This run uses the ASAP7 PDK with modified .lib files. The gates' delay, capacitance and power values were changed, so the results differ from those of the original ASAP7. The other PDK files (.lef, .gds, wire RC) are unchanged.

**src/rtl/dp_pkg.sv**
```systemverilog
// -----------------------------------------------------------------------------
// dp_pkg
// Shared definitions for the lab datapath micro-sequencer:
//   - state_e   : sequencer FSM states
//   - KIND_*    : instruction kind codes
//   - F_*       : ALU function codes
//   - BS_*      : bus-mux select codes
//   - is_legal / is_unary : instruction decode helpers
// -----------------------------------------------------------------------------
package dp_pkg;

    typedef enum logic [3:0] {
        S_IDLE  = 4'd0,
        S_RD_A  = 4'd1,
        S_MUX_A = 4'd2,
        S_LD_A  = 4'd3,
        S_RD_B  = 4'd4,
        S_MUX_B = 4'd5,
        S_LD_B  = 4'd6,
        S_EXEC  = 4'd7,
        S_MUX_R = 4'd8,
        S_MUX_K = 4'd9,
        S_WB    = 4'd10,
        S_DONE  = 4'd11,
        S_ERR   = 4'd12
    } state_e;

    localparam logic [1:0] KIND_ALU = 2'b00;
    localparam logic [1:0] KIND_LDK = 2'b01;
    localparam logic [1:0] KIND_MOV = 2'b10;

    localparam logic [2:0] F_NOP = 3'd0;
    localparam logic [2:0] F_ADD = 3'd1;
    localparam logic [2:0] F_SUB = 3'd2;
    localparam logic [2:0] F_INC = 3'd3;
    localparam logic [2:0] F_DEC = 3'd4;
    localparam logic [2:0] F_AND = 3'd5;
    localparam logic [2:0] F_MUL = 3'd6;

    localparam logic [2:0] BS_K0  = 3'd0;
    localparam logic [2:0] BS_K1  = 3'd1;
    localparam logic [2:0] BS_K2  = 3'd2;
    localparam logic [2:0] BS_K3  = 3'd3;
    localparam logic [2:0] BS_REG = 3'd4;
    localparam logic [2:0] BS_ALU = 3'd5;

    // ALU ops need a function code in 1..6; LDK and MOV are always legal.
    function automatic logic is_legal(input logic [1:0] kind, input logic [2:0] f);
        logic ok;
        case (kind)
            KIND_ALU: ok = (f != F_NOP) && (f != 3'd7);
            KIND_LDK: ok = 1'b1;
            KIND_MOV: ok = 1'b1;
            default:  ok = 1'b0;
        endcase
        return ok;
    endfunction

    // Unary ops only use buffer A.
    function automatic logic is_unary(input logic [2:0] f);
        return (f == F_INC) || (f == F_DEC);
    endfunction

endpackage

```
**src/rtl/dp_sequencer.sv**
```systemverilog
// -----------------------------------------------------------------------------
// dp_sequencer
// Micro-sequencer for the 8-bit lab datapath. Accepts one instruction per
// start pulse (ALU op, load-constant, move) and steps the datapath control
// lines so each registered stage is valid before it is consumed.
//
// Ports:
//   clock, reset_n            : clock (rising edge), async active-low reset
//   start, kind, alu_f,
//   rs, rt, rd                : instruction request, sampled only in IDLE
//   reg_add, RNW, BS,
//   WrA, WrB, ALUop           : datapath controls (all registered)
//   busy, done, err           : status (all registered)
// -----------------------------------------------------------------------------
module dp_sequencer
    import dp_pkg::*;
#(
    parameter logic [2:0] SEL_REG      = BS_REG,
    parameter logic [2:0] SEL_ALU      = BS_ALU,
    parameter bit         SKIP_B_UNARY = 1'b1
) (
    input  logic       clock,
    input  logic       reset_n,
    input  logic       start,
    input  logic [1:0] kind,
    input  logic [2:0] alu_f,
    input  logic [2:0] rs,
    input  logic [2:0] rt,
    input  logic [2:0] rd,
    output logic [2:0] reg_add,
    output logic       RNW,
    output logic [2:0] BS,
    output logic       WrA,
    output logic       WrB,
    output logic [2:0] ALUop,
    output logic       busy,
    output logic       done,
    output logic       err
);

    state_e     state_q, state_d;
    logic [1:0] kind_q, kind_d;
    logic [2:0] f_q, f_d;
    logic [2:0] rs_q, rs_d;
    logic [2:0] rt_q, rt_d;
    logic [2:0] rd_q, rd_d;

    logic [2:0] reg_add_q, reg_add_d;
    logic       rnw_q, rnw_d;
    logic [2:0] bs_q, bs_d;
    logic       wra_q, wra_d;
    logic       wrb_q, wrb_d;
    logic [2:0] aluop_q, aluop_d;
    logic       busy_q, busy_d;
    logic       done_q, done_d;
    logic       err_q, err_d;

    // Next state, instruction latch, and next-cycle output decode.
    always_comb begin
        state_d = state_q;
        kind_d  = kind_q;
        f_d     = f_q;
        rs_d    = rs_q;
        rt_d    = rt_q;
        rd_d    = rd_q;

        case (state_q)
            S_IDLE: begin
                if (start) begin
                    kind_d = kind;
                    f_d    = alu_f;
                    rs_d   = rs;
                    rt_d   = rt;
                    rd_d   = rd;
                    if (!is_legal(kind, alu_f)) begin
                        state_d = S_ERR;
                    end else if (kind == KIND_LDK) begin
                        state_d = S_MUX_K;
                    end else begin
                        state_d = S_RD_A;
                    end
                end else begin
                    state_d = S_IDLE;
                end
            end
            S_RD_A:  state_d = S_MUX_A;
            S_MUX_A: state_d = (kind_q == KIND_MOV) ? S_WB : S_LD_A;
            S_LD_A:  state_d = (SKIP_B_UNARY && is_unary(f_q)) ? S_EXEC : S_RD_B;
            S_RD_B:  state_d = S_MUX_B;
            S_MUX_B: state_d = S_LD_B;
            S_LD_B:  state_d = S_EXEC;
            S_EXEC:  state_d = S_MUX_R;
            S_MUX_R: state_d = S_WB;
            S_MUX_K: state_d = S_WB;
            S_WB:    state_d = S_DONE;
            S_DONE:  state_d = S_IDLE;
            S_ERR:   state_d = S_IDLE;
            default: state_d = S_IDLE;
        endcase

        // Outputs are decoded from the state being entered so that, once
        // registered, they line up with that state's cycle. BS and reg_add
        // hold unless the entered state sets them.
        reg_add_d = reg_add_q;
        rnw_d     = 1'b1;
        bs_d      = bs_q;
        wra_d     = 1'b0;
        wrb_d     = 1'b0;
        aluop_d   = 3'd0;
        busy_d    = (state_d != S_IDLE);
        done_d    = 1'b0;
        err_d     = 1'b0;

        case (state_d)
            S_RD_A:  reg_add_d = rs_d;
            S_MUX_A: bs_d = SEL_REG;
            S_LD_A: begin
                bs_d  = SEL_REG;
                wra_d = 1'b1;
            end
            S_RD_B:  reg_add_d = rt_d;
            S_MUX_B: bs_d = SEL_REG;
            S_LD_B: begin
                bs_d  = SEL_REG;
                wrb_d = 1'b1;
            end
            S_EXEC:  aluop_d = f_d;
            // ALUop stays on so the ALU result register is not cleared
            // while the bus mux is capturing it.
            S_MUX_R: begin
                aluop_d = f_d;
                bs_d    = SEL_ALU;
            end
            S_MUX_K: bs_d = {1'b0, rt_d[1:0]};
            S_WB: begin
                reg_add_d = rd_d;
                rnw_d     = 1'b0;
            end
            S_DONE:  done_d = 1'b1;
            S_ERR:   err_d = 1'b1;
            default: reg_add_d = reg_add_q;
        endcase
    end

    // State, latched instruction and registered outputs.
    always_ff @(posedge clock or negedge reset_n) begin
        if (!reset_n) begin
            state_q   <= S_IDLE;
            kind_q    <= 2'd0;
            f_q       <= 3'd0;
            rs_q      <= 3'd0;
            rt_q      <= 3'd0;
            rd_q      <= 3'd0;
            reg_add_q <= 3'd0;
            rnw_q     <= 1'b1;
            bs_q      <= 3'd0;
            wra_q     <= 1'b0;
            wrb_q     <= 1'b0;
            aluop_q   <= 3'd0;
            busy_q    <= 1'b0;
            done_q    <= 1'b0;
            err_q     <= 1'b0;
        end else begin
            state_q   <= state_d;
            kind_q    <= kind_d;
            f_q       <= f_d;
            rs_q      <= rs_d;
            rt_q      <= rt_d;
            rd_q      <= rd_d;
            reg_add_q <= reg_add_d;
            rnw_q     <= rnw_d;
            bs_q      <= bs_d;
            wra_q     <= wra_d;
            wrb_q     <= wrb_d;
            aluop_q   <= aluop_d;
            busy_q    <= busy_d;
            done_q    <= done_d;
            err_q     <= err_d;
        end
    end

    assign reg_add = reg_add_q;
    assign RNW     = rnw_q;
    assign BS      = bs_q;
    assign WrA     = wra_q;
    assign WrB     = wrb_q;
    assign ALUop   = aluop_q;
    assign busy    = busy_q;
    assign done    = done_q;
    assign err     = err_q;

endmodule

```
**config.mk**
```make
export PLATFORM = asap7
export DESIGN_NAME = dp_sequencer
export DESIGN_NICKNAME = d
export VERILOG_FILES = /design/src/rtl/dp_pkg.sv /design/src/rtl/dp_sequencer.sv
export SDC_FILE = /design/constraint.sdc
export NUM_CORES = 1
export LEC_CHECK = 0
export ABC_AREA = 1
export BUFFER_PORTS_ARGS = -buffer_cell BUFx2_ASAP7_75t_R
export CORE_MARGIN = 1
export CORE_UTILIZATION = 50
export CORNER = TC
export DETAILED_ROUTE_END_ITERATION = 8
export PLACE_DENSITY = 0.76
export SLEW_MARGIN = 5
export SYNTH_ARGS = -nofsm -noshare
export SYNTH_HDL_FRONTEND = slang
export SYNTH_SLANG_ARGS = --single-unit
export TC_NLDM_LIB_FILES = /design/modified/asap7sc7p5t_AO_RVT_TT_nldm_211120.lib /design/modified/asap7sc7p5t_INVBUF_RVT_TT_nldm_220122.lib /design/modified/asap7sc7p5t_OA_RVT_TT_nldm_211120.lib /design/modified/asap7sc7p5t_SIMPLE_RVT_TT_nldm_211120.lib /design/modified/asap7sc7p5t_SEQ_RVT_TT_nldm_220123.lib
```
**constraint.sdc**
```tcl
# times in ps, capacitances in fF
create_clock -name clock -period 425 [get_ports clock]
set_input_delay 42.5 -clock clock [delete_from_list [all_inputs] [get_ports clock]]
set_output_delay 42.5 -clock clock [all_outputs]
set_load 1 [all_outputs]
```
**asap7_excerpts/config.mk**
```make
# Excerpt of asap7/config.mk
# A value set with ?= is a default, which the design's own settings replace.
export DONT_USE_CELLS          = *x1p*_ASAP7* *xp*_ASAP7*
export DONT_USE_CELLS          += SDF* ICG*
export IO_PLACER_H             ?= M4
export IO_PLACER_V             ?= M5
export MIN_ROUTING_LAYER       ?= M2
export MIN_CLK_ROUTING_LAYER   ?= M4
export MAX_ROUTING_LAYER       ?= M7
```
**asap7_excerpts/tech.lef**
```lef
# Excerpt of asap7/lef/asap7_tech_1x_201209.lef
LAYER M2
  TYPE ROUTING ;
  DIRECTION HORIZONTAL ;
  WIDTH 0.018 ;
  PITCH 0.045 0.036 ;
END M2
LAYER M3
  TYPE ROUTING ;
  DIRECTION VERTICAL ;
  PITCH 0.036 ;
  WIDTH 0.018 ;
END M3
LAYER M4
  TYPE ROUTING ;
  DIRECTION HORIZONTAL ;
  PITCH 0.048 ;
  WIDTH 0.024 ;
END M4
LAYER M5
  TYPE ROUTING ;
  DIRECTION VERTICAL ;
  PITCH 0.048 ;
  WIDTH 0.024 ;
END M5
LAYER M6
  TYPE ROUTING ;
  DIRECTION HORIZONTAL ;
  PITCH 0.064 ;
  WIDTH 0.032 ;
END M6
LAYER M7
  TYPE ROUTING ;
  DIRECTION VERTICAL ;
  PITCH 0.064 ;
  WIDTH 0.032 ;
  TYPE ROUTING ;
  DIRECTION VERTICAL ;
END M7
# Excerpt of asap7/lef/asap7sc7p5t_28_R_1x_220121a.lef
SITE asap7sc7p5t
  CLASS CORE ;
  SIZE 0.054 BY 0.270 ;
END asap7sc7p5t
```
**asap7_excerpts/setRC.tcl**
```tcl
# Excerpt of asap7/setRC.tcl
# kohm/um and fF/um, for estimates until the routed wires are extracted.
set_layer_rc -layer M2 -resistance 4.62311E-02 -capacitance 1.84542E-01
set_layer_rc -layer M3 -resistance 3.63251E-02 -capacitance 1.53955E-01
set_layer_rc -layer M4 -resistance 2.03083E-02 -capacitance 1.89434E-01
set_layer_rc -layer M5 -resistance 1.93005E-02 -capacitance 1.71593E-01
set_layer_rc -layer M6 -resistance 1.18619E-02 -capacitance 1.76146E-01
set_layer_rc -layer M7 -resistance 1.25311E-02 -capacitance 1.47030E-01
set_wire_rc -signal -resistance 3.23151E-02 -capacitance 1.73323E-01
set_wire_rc -clock -resistance 5.13971E-02 -capacitance 1.44549E-01
```
**asap7_excerpts/modified/cells.lib**
```liberty
/* Modified .lib (not the original ASAP7 values) */
/* Excerpt of the modified library that the flow read. Cells: for some kinds of gate, the type with
   the most instances after synthesis. It also covers part of the worst setup path after synthesis.
   Some of that path's arcs have their delay table, with only the index points near the path's slews
   and loads. Where several tables fit an arc's edges, the slowest sets its delay; tables that set
   no delay on this path are left out. The other tables are samples, cut to their first index
   points. Units and nominal conditions, the same in each file, are given once. Other cells,
   attributes and tables are omitted. */
/* /design/modified/asap7sc7p5t_AO_RVT_TT_nldm_211120.lib (modified) */
library (asap7sc7p5t_AO_RVT_TT_nldm_211120) {
  delay_model : table_lookup;
  capacitive_load_unit (1,ff);
  leakage_power_unit : "1pW";
  time_unit : "1ps";
  voltage_unit : "1V";
  nom_voltage : 0.7;
  lu_table_template (delay_template_7x7_x1) {
    variable_1 : input_net_transition;
    variable_2 : total_output_net_capacitance;
  }
  cell (AOI21x1_ASAP7_75t_R) {
    area : 0.11664;
    leakage_power () {
      value : 347.868;
    }
    pin (Y) {
      direction : output;
      function : "(!A1 * !B) + (!A2 * !B)";
      timing () {
        related_pin : "A1";
        timing_sense : negative_unate;
        timing_type : combinational;
        cell_rise (delay_template_7x7_x1) {
          index_1 ("5, 10");
          index_2 ("0.36, 0.72");
          values ( \
            "12.8294, 15.2287", \
            "14.7877, 17.1642" \
          );
        }
      }
    }
    pin (A1) {
      direction : input;
      capacitance : 1.06802;
    }
    pin (A2) {
      direction : input;
      capacitance : 0.924757;
    }
    pin (B) {
      direction : input;
      capacitance : 1.089;
    }
  }
}
/* /design/modified/asap7sc7p5t_INVBUF_RVT_TT_nldm_220122.lib (modified) */
library (asap7sc7p5t_INVBUF_RVT_TT_nldm_211120) {
  lu_table_template (delay_template_7x7_x1) {
    variable_1 : input_net_transition;
    variable_2 : total_output_net_capacitance;
  }
  cell (BUFx2_ASAP7_75t_R) {
    area : 0.0729;
    leakage_power () {
      value : 272.852;
    }
    pin (Y) {
      direction : output;
      function : "A";
      timing () {
        related_pin : "A";
        timing_sense : positive_unate;
        timing_type : combinational;
        cell_rise (delay_template_7x7_x1) {
          index_1 ("5, 10");
          index_2 ("1.44, 2.88, 5.76");
          values ( \
            "15.768, 18.8551, 24.4182", \
            "17.4231, 20.4454, 26.1104" \
          );
        }
      }
    }
    pin (A) {
      direction : input;
      capacitance : 0.534279;
    }
  }
  cell (INVx1_ASAP7_75t_R) {
    area : 0.04374;
    leakage_power () {
      value : 72.1339;
    }
    pin (Y) {
      direction : output;
      function : "!A";
    }
    pin (A) {
      direction : input;
      capacitance : 0.508341;
    }
  }
  cell (INVx3_ASAP7_75t_R) {
    area : 0.0729;
    pin (Y) {
      direction : output;
      function : "!A";
      timing () {
        related_pin : "A";
        timing_sense : negative_unate;
        timing_type : combinational;
        cell_fall (delay_template_7x7_x1) {
          index_1 ("10, 20, 40, 80");
          index_2 ("1.44, 2.88, 5.76");
          values ( \
            "7.84536, 10.1817, 14.01", \
            "10.231, 13.4051, 18.2638", \
            "13.3, 17.717, 24.3879", \
            "17.1745, 23.3323, 32.6117" \
          );
        }
      }
    }
    pin (A) {
      direction : input;
      capacitance : 1.44883;
    }
  }
}
/* /design/modified/asap7sc7p5t_OA_RVT_TT_nldm_211120.lib (modified) */
library (asap7sc7p5t_OA_RVT_TT_nldm_211120) {
  lu_table_template (delay_template_7x7_x1) {
    variable_1 : input_net_transition;
    variable_2 : total_output_net_capacitance;
  }
  power_lut_template (power_template_7x7_x1) {
    variable_1 : input_transition_time;
    variable_2 : total_output_net_capacitance;
  }
  cell (OAI21x1_ASAP7_75t_R) {
    area : 0.11664;
    leakage_power () {
      value : 268.963;
    }
    pin (Y) {
      direction : output;
      function : "(!A1 * !A2) + (!B)";
      timing () {
        related_pin : "B";
        timing_sense : negative_unate;
        timing_type : combinational;
        when : "(!A1 * A2)";
        cell_fall (delay_template_7x7_x1) {
          index_1 ("20, 40, 80");
          index_2 ("0.72, 1.44, 2.88");
          values ( \
            "13.784, 16.657, 21.504", \
            "17.7361, 21.5823, 27.8194", \
            "22.9253, 28.1276, 36.6105" \
          );
        }
      }
      internal_power () {
        related_pin : "B";
        when : "(!A1 * A2)";
        rise_power (power_template_7x7_x1) {
          index_1 ("5, 10, 20");
          index_2 ("0.72, 1.44, 2.88");
          values ( \
            "0.367217, 0.371161, 0.377499", \
            "0.356521, 0.363664, 0.36626", \
            "0.351873, 0.35396, 0.362195" \
          );
        }
      }
    }
    pin (A1) {
      direction : input;
      capacitance : 0.956664;
    }
    pin (A2) {
      direction : input;
      capacitance : 0.819147;
    }
    pin (B) {
      direction : input;
      capacitance : 1.07559;
    }
  }
}
/* /design/modified/asap7sc7p5t_SIMPLE_RVT_TT_nldm_211120.lib (modified) */
library (asap7sc7p5t_SIMPLE_RVT_TT_nldm_211120) {
  lu_table_template (delay_template_7x7_x1) {
    variable_1 : input_net_transition;
    variable_2 : total_output_net_capacitance;
  }
  power_lut_template (power_template_7x7_x1) {
    variable_1 : input_transition_time;
    variable_2 : total_output_net_capacitance;
  }
  cell (AND2x2_ASAP7_75t_R) {
    area : 0.08748;
    leakage_power () {
      value : 208.203;
    }
    pin (Y) {
      direction : output;
      function : "(A * B)";
      timing () {
        related_pin : "A";
        timing_sense : positive_unate;
        timing_type : combinational;
        cell_rise (delay_template_7x7_x1) {
          index_1 ("5, 10, 20");
          index_2 ("1.44, 2.88, 5.76");
          values ( \
            "30.8059, 36.4865, 46.356", \
            "32.7262, 38.3896, 48.2971", \
            "36.386, 42.0397, 51.9219" \
          );
        }
      }
    }
    pin (A) {
      direction : input;
      capacitance : 0.45916;
    }
    pin (B) {
      direction : input;
      capacitance : 0.500006;
    }
  }
  cell (NAND2x1_ASAP7_75t_R) {
    area : 0.08748;
    leakage_power () {
      value : 119.519;
    }
    pin (Y) {
      direction : output;
      function : "(!A) + (!B)";
      timing () {
        related_pin : "B";
        timing_sense : negative_unate;
        timing_type : combinational;
        cell_rise (delay_template_7x7_x1) {
          index_1 ("10, 20, 40");
          index_2 ("0.72, 1.44");
          values ( \
            "12.296, 15.934", \
            "16.1032, 20.3037", \
            "21.5088, 27.2399" \
          );
        }
        cell_fall (delay_template_7x7_x1) {
          index_1 ("40, 80");
          index_2 ("0.72, 1.44");
          values ( \
            "15.6135, 20.448", \
            "19.3371, 25.8794" \
          );
        }
      }
      internal_power () {
        related_pin : "B";
        rise_power (power_template_7x7_x1) {
          index_1 ("5, 10");
          index_2 ("0.72, 1.44");
          values ( \
            "0.213285, 0.221769", \
            "0.204894, 0.211541" \
          );
        }
      }
    }
    pin (A) {
      direction : input;
      capacitance : 0.841656;
    }
    pin (B) {
      direction : input;
      capacitance : 0.841781;
    }
  }
  cell (NOR2x1_ASAP7_75t_R) {
    area : 0.08748;
    leakage_power () {
      value : 143.61;
    }
    pin (Y) {
      direction : output;
      function : "(!A * !B)";
    }
    pin (A) {
      direction : input;
      capacitance : 0.901224;
    }
    pin (B) {
      direction : input;
      capacitance : 0.915462;
    }
  }
  cell (NOR2x2_ASAP7_75t_R) {
    area : 0.1458;
    pin (Y) {
      direction : output;
      function : "(!A * !B)";
      timing () {
        related_pin : "A";
        timing_sense : negative_unate;
        timing_type : combinational;
        cell_rise (delay_template_7x7_x1) {
          index_1 ("40, 80, 160");
          index_2 ("2.88, 5.76, 11.52");
          values ( \
            "22.4215, 29.9152, 42.8688", \
            "28.3039, 37.6795, 53.1288", \
            "35.4078, 48.0336, 67.614" \
          );
        }
      }
    }
    pin (A) {
      direction : input;
      capacitance : 1.73771;
    }
    pin (B) {
      direction : input;
      capacitance : 1.84575;
    }
  }
  cell (NOR3x2_ASAP7_75t_R) {
    area : 0.2916;
    pin (Y) {
      direction : output;
      function : "(!A * !B * !C)";
      timing () {
        related_pin : "A";
        timing_sense : negative_unate;
        timing_type : combinational;
        cell_rise (delay_template_7x7_x1) {
          index_1 ("20, 40, 80");
          index_2 ("2.88, 5.76");
          values ( \
            "18.3943, 24.856", \
            "22.9273, 31.0724", \
            "28.937, 39.53" \
          );
        }
      }
    }
    pin (A) {
      direction : input;
      capacitance : 2.39657;
    }
    pin (B) {
      direction : input;
      capacitance : 2.34373;
    }
    pin (C) {
      direction : input;
      capacitance : 2.16205;
    }
  }
  cell (OR3x1_ASAP7_75t_R) {
    area : 0.08748;
    leakage_power () {
      value : 270.675;
    }
    pin (Y) {
      direction : output;
      function : "(A) + (B) + (C)";
      timing () {
        related_pin : "A";
        timing_sense : positive_unate;
        timing_type : combinational;
        cell_rise (delay_template_7x7_x1) {
          index_1 ("5, 10, 20");
          index_2 ("0.72, 1.44, 2.88");
          values ( \
            "18.2274, 22.42, 30.3876", \
            "20.5231, 24.7078, 32.6879", \
            "24.4619, 28.6567, 36.6456" \
          );
        }
      }
    }
    pin (A) {
      direction : input;
      capacitance : 0.532358;
    }
    pin (B) {
      direction : input;
      capacitance : 0.497756;
    }
    pin (C) {
      direction : input;
      capacitance : 0.498013;
    }
  }
  cell (TIEHIx1_ASAP7_75t_R) {
    area : 0.04374;
    leakage_power () {
      value : 2.44636;
    }
    pin (H) {
      direction : output;
      function : "1";
    }
  }
}
/* /design/modified/asap7sc7p5t_SEQ_RVT_TT_nldm_220123.lib (modified) */
library (asap7sc7p5t_SEQ_RVT_TT_nldm_220123) {
  lu_table_template (delay_template_7x7) {
    variable_1 : input_net_transition;
    variable_2 : total_output_net_capacitance;
  }
  power_lut_template (passive_power_template_7x1) {
    variable_1 : input_transition_time;
  }
  cell (DFFASRHQNx1_ASAP7_75t_R) {
    area : 0.37908;
    leakage_power () {
      value : 481.887;
    }
    pin (QN) {
      direction : output;
      function : "IQN";
      timing () {
        related_pin : "CLK";
        timing_sense : non_unate;
        timing_type : rising_edge;
        cell_fall (delay_template_7x7) {
          index_1 ("5, 10");
          index_2 ("2.88, 5.76");
          values ( \
            "78.6428, 94.355", \
            "80.6661, 96.3782" \
          );
        }
      }
    }
    pin (CLK) {
      direction : input;
      capacitance : 0.532334;
      internal_power () {
        when : "(!D * !RESETN * !SETN * !QN)";
        rise_power (passive_power_template_7x1) {
          index_1 ("5, 10, 20");
          values ( \
            "0.224292, 0.221851, 0.217752" \
          );
        }
      }
    }
    pin (D) {
      direction : input;
      capacitance : 0.645931;
    }
    pin (RESETN) {
      direction : input;
      capacitance : 0.850758;
    }
    pin (SETN) {
      direction : input;
      capacitance : 1.24137;
    }
    ff (IQN,IQNN) {
      clear : "!SETN";
      clocked_on : "CLK";
      next_state : "!D";
      preset : "!RESETN";
    }
  }
}
```
(results with the modified .lib)
Cells and area after synthesis, for the excerpt's cell types
Instances and area: INVx1 (number 38, area 1.662 um^2); DFFASRHQNx1 (number 33, area 12.510 um^2); NAND2x1 (number 33, area 2.887 um^2); NOR2x1 (number 20, area 1.750 um^2); OAI21x1 (number 19, area 2.216 um^2); BUFx2 (number 11, area 0.802 um^2); NOR2x2 (number 4, area 0.583 um^2); OR3x1 (number 3, area 0.262 um^2); NOR3x2 (number 2, area 0.583 um^2); AOI21x1 (number 1, area 0.117 um^2); AND2x2 (number 1, area 0.087 um^2); INVx3 (number 1, area 0.073 um^2); TIEHIx1 (number 1, area 0.044 um^2); types not in the excerpt (10) (number 50, area 6.094 um^2); all cells (number 217, area 29.670 um^2).

Worst setup path after synthesis, arc by arc
No wires, ideal clock.

Path kind: reg-to-reg. Clock arrival at the launching flip-flop: 0.0 ps.

Arc by arc: DFFASRHQNx1 (timing arc CLK->QN, edges rise->fall, input transition 0.0 ps, load capacitance 4.94 fF, arc delay 87.9 ps); NOR2x2 (timing arc A->Y, edges fall->rise, input transition 60.0 ps, load capacitance 4.07 fF, arc delay 28.8 ps); INVx3 (timing arc A->Y, edges rise->fall, input transition 36.6 ps, load capacitance 1.98 fF, arc delay 14.4 ps); NOR2x1 (timing arc B->Y, edges fall->rise, input transition 15.5 ps, load capacitance 2.16 fF, arc delay 19.0 ps); OAI21x1 (timing arc B->Y, edges rise->fall, input transition 28.7 ps, load capacitance 2.68 fF, arc delay 23.5 ps); NAND3x1 (timing arc A->Y, edges fall->rise, input transition 28.5 ps, load capacitance 3.08 fF, arc delay 33.7 ps); NOR2x1 (timing arc A->Y, edges rise->fall, input transition 48.6 ps, load capacitance 1.37 fF, arc delay 25.5 ps); NAND2x1 (timing arc B->Y, edges fall->rise, input transition 26.0 ps, load capacitance 0.87 fF, arc delay 18.7 ps); NOR2x1 (timing arc A->Y, edges rise->fall, input transition 30.2 ps, load capacitance 6.44 fF, arc delay 40.2 ps); NOR3x2 (timing arc A->Y, edges fall->rise, input transition 55.6 ps, load capacitance 5.39 fF, arc delay 33.2 ps); NAND2x1 (timing arc B->Y, edges rise->fall, input transition 45.3 ps, load capacitance 1.08 fF, arc delay 18.6 ps); OAI21x1 (timing arc B->Y, edges fall->rise, input transition 21.9 ps, load capacitance 0.65 fF, arc delay 11.3 ps).

Data arrival time: 354.7 ps. Required time: 392.8 ps. Slack: 38.1 ps.

(results with the modified .lib)
==> results.json <==
{
  "die_x_um": 9.70,
  "core_um2": 58.0,
  "netlist_area_um2": 29.7,
  "initial_core_util": 0.512,
  "end_kind": "flip-flop",
  "cts.path.max_buffers": 2,
  "p_per_area_nw_per_um2": 15200,
  "synth_compound_gate_area_share": 0.128,
  "setup-tns-final_ps": 0,
  "wl_per_cell_um": 1.32,
  "clockRootBuffer": "BUFx2",
  "critPathLaunchType": "flip-flop",
  "maxSlewViolCount": 0,
  "finalHoldViolCount": 0,
  "ff_latch_area_um2": 12.5,
  "synth_comb_area_leader": "simple AND/OR/NAND/NOR gates",
  "grt_pass1_vias": 1749,
  "yosysWarnings": 1,
  "via_per_inst": 5.43,
  "multi_input_area_um2": 14.0,
  "synthCells": 217,
  "clk_pin_slew_ps": 32,
  "seq_area_frac_synth": 0.422,
  "final_nets": 299,
  "slew-limit-headroom": 0.536,
  "critical_path.top_delay_family": "simple AND/OR/NAND/NOR gates",
  "ctsHtreeMaxLevel": 2,
  "p_leak_nw": 37.9,
  "post-route-period-util": 0.954,
  "syn_to_final_growth_pct": 19.4,
  "grt_util_all_layers": 0.0624,
  "cp_common_cell": "NOR2x1",
  "fin_hold_ws_ps": 6.74,
  "die_area_um2": 94.1,
  "dpl.hpwl_um": 362,
  "slowest_delay_ps": 99,
  "die_h_um": 9.70,
  "cts.hold.buffers_added": 0,
  "fill_cells": 321,
  "path_depth": 11,
  "cp.arrival_ps": 435,
  "via_count": 1841,
  "finClkSkew_ps": 4.44,
  "crit_chain": "NOR2x2 > INVx3 > NOR2x1 > OAI21x1 > NAND3x1 > NOR2x1 > NAND2x1 > NOR2x1 > NOR3x2 > NAND2x1 > OAI21x1",
  "n_antenna_cell": 0,
  "critical_path_class": "reg2reg",
  "cts_made_buffers": 5,
  "setup_viol": 0,
  "status": "complete, no violations",
  "clock_latency_ps": 48,
  "placed_area_um2": 34.5,
  "drt_wl_total_um": 447,
  "crit_fanout": 6,
  "cts_sinks": 33,
  "final_antenna_net_count": 0,
  "cts_resized": 0,
  "synth_top_area_cell": "DFFASRHQNx1",
  "synthAdderAreaFrac": 0,
  "finalWeightedCongestion": 0.513,
  "synth_simple_gate_area_frac": 0.343,
  "drive_above_1_share": 0.286,
  "synth.area.top_cells": "DFFASRHQNx1, NAND2x1, OAI21x1",
  "rsz0062_at_grt": "no",
  "drc": 0,
  "cp.required_ps": 455,
  "synth_top_area_frac": 0.422,
  "postSynthAreaPerCell_um2": 0.137,
  "ys_ff_latch": 33,
  "drv_cap": 0,
  "final_area_um2": 35.4,
  "yosys.area_share.xor_xnor": 0,
  "grt_pass1_wl_um": 762,
  "worst_slew_pin_slew_ps": 149,
  "min_period_ps": 405,
  "reg2reg_depth": 11,
  "cts_tree": "done",
  "portBuffers": 31,
  "overflow": 0,
  "dr.pass1.iters": 2,
  "cts_setup_buffers": 0,
  "path_buf_inv": 1,
  "io-pin-count": 32,
  "worstHoldPathType": "in2async",
  "crit_slowest_cell": "DFFASRHQNx1",
  "first_iter_violations": 36,
  "rrSetupSlack_ps": 20,
  "fmax_mhz": 2470,
  "rows": 28,
  "ir_worst_vdd_mv": 3.39,
  "grt_max_degree": 34,
  "ys_types": 23
}
## Yosys cell counts, drive strengths merged
cell type and number:
AND2 1, AND3 1, AO21 1, AOI21 1, BUF 12, DFFASRHQN 33
INV 48, NAND2 39, NAND3 9, NOR2 24, NOR3 12, OA21 11
OA211 1, OAI21 19, OAI22 1, OR3 3, TIEHI 1
## worst paths after layout
path	start	to
worst max-delay path	state_q[0]$_DFF_PN0_	reg_add[1]$_DFFE_PN0P_
worst min-delay path	reset_n	ALUop[2]$_DFF_PN0_
worst max register to register	state_q[0]$_DFF_PN0_	reg_add[1]$_DFFE_PN0P_
min in group clock	rs[1]	rs_q[1]$_DFF_PN0_
worst min register to register	BS[1]$_DFFE_PN0P_	BS[1]$_DFFE_PN0P_
max in group asynchronous	reset_n	RNW$_DFF_PN1_
## cell families after synthesis
kind of cell | count (synthesis)
other cells | 1
compound gates | 34
simple gates | 89
buf+inv | 60
flops | 33
## cell type report
cell class	instances	area share
well taps	56	0.0461
inverters	48	0.0638
clock buffers	7	0.0169
flip-flops and latches	33	0.353
repair buffers	38	0.0828
clock inverters	1	0.00206
tie cells	33	0.0408
multi-input cells	123	0.394
## power breakdown
part	total (mW)	internal, mW	switching (mW)
clock network	0.0506	0.0168	0.0338
logic	0.340	0.123	0.217
registers	0.147	0.125	0.0220
total	0.538	0.265	0.272
## cells in the final DEF (no fill, tap or decap)
cell type    instances
AND2x2               1
BUFx3                6
AND3x1               1
BUFx4f               2
OAI21x1             19
OR3x1                3
NAND2x2              6
BUFx6f               1
INVx1               38
NOR3x1              10
NOR3x2               2
NAND3x1              9
NAND2x1             33
AOI21x1              1
DFFASRHQNx1         33
NOR2x1              20
INVx3                2
AO21x1               1
OAI22x1              1
TIEHIx1             33
OA21x2              11
NOR2x2               4
INVx2                9
BUFx2               36
OA211x2              1
## metrics by stage
step,power (mW),util,setup WS [ps],std cells
2_1_floorplan,0.445,-,38.1,249
3_3_place_gp,0.482,0.595,23.8,328
3_5_place_dp,0.486,0.595,16.4,328
4_1_cts,0.537,0.606,13.4,336
5_1_grt,0.565,0.611,0.973,339
6_report,0.538,0.611,19.7,339
## routing by layer
metal	GRT usage	routed length, µm
M7	0	0
M6	0	0
M5	0.0242	19
M4	0.0266	35
M3	0.128	222
M2	0.126	169
## flip-flops by register name, summed over array words and instances, names as in the netlist
signal   count
state_q      4
ALUop        3
BS           3
f_q          3
rd_q         3
reg_add      3
rs_q         3
rt_q         3
kind_q       2
RNW          1
WrA          1
WrB          1
busy         1
done         1
err          1
No activity file was read; power rests on OpenSTA's default activity.
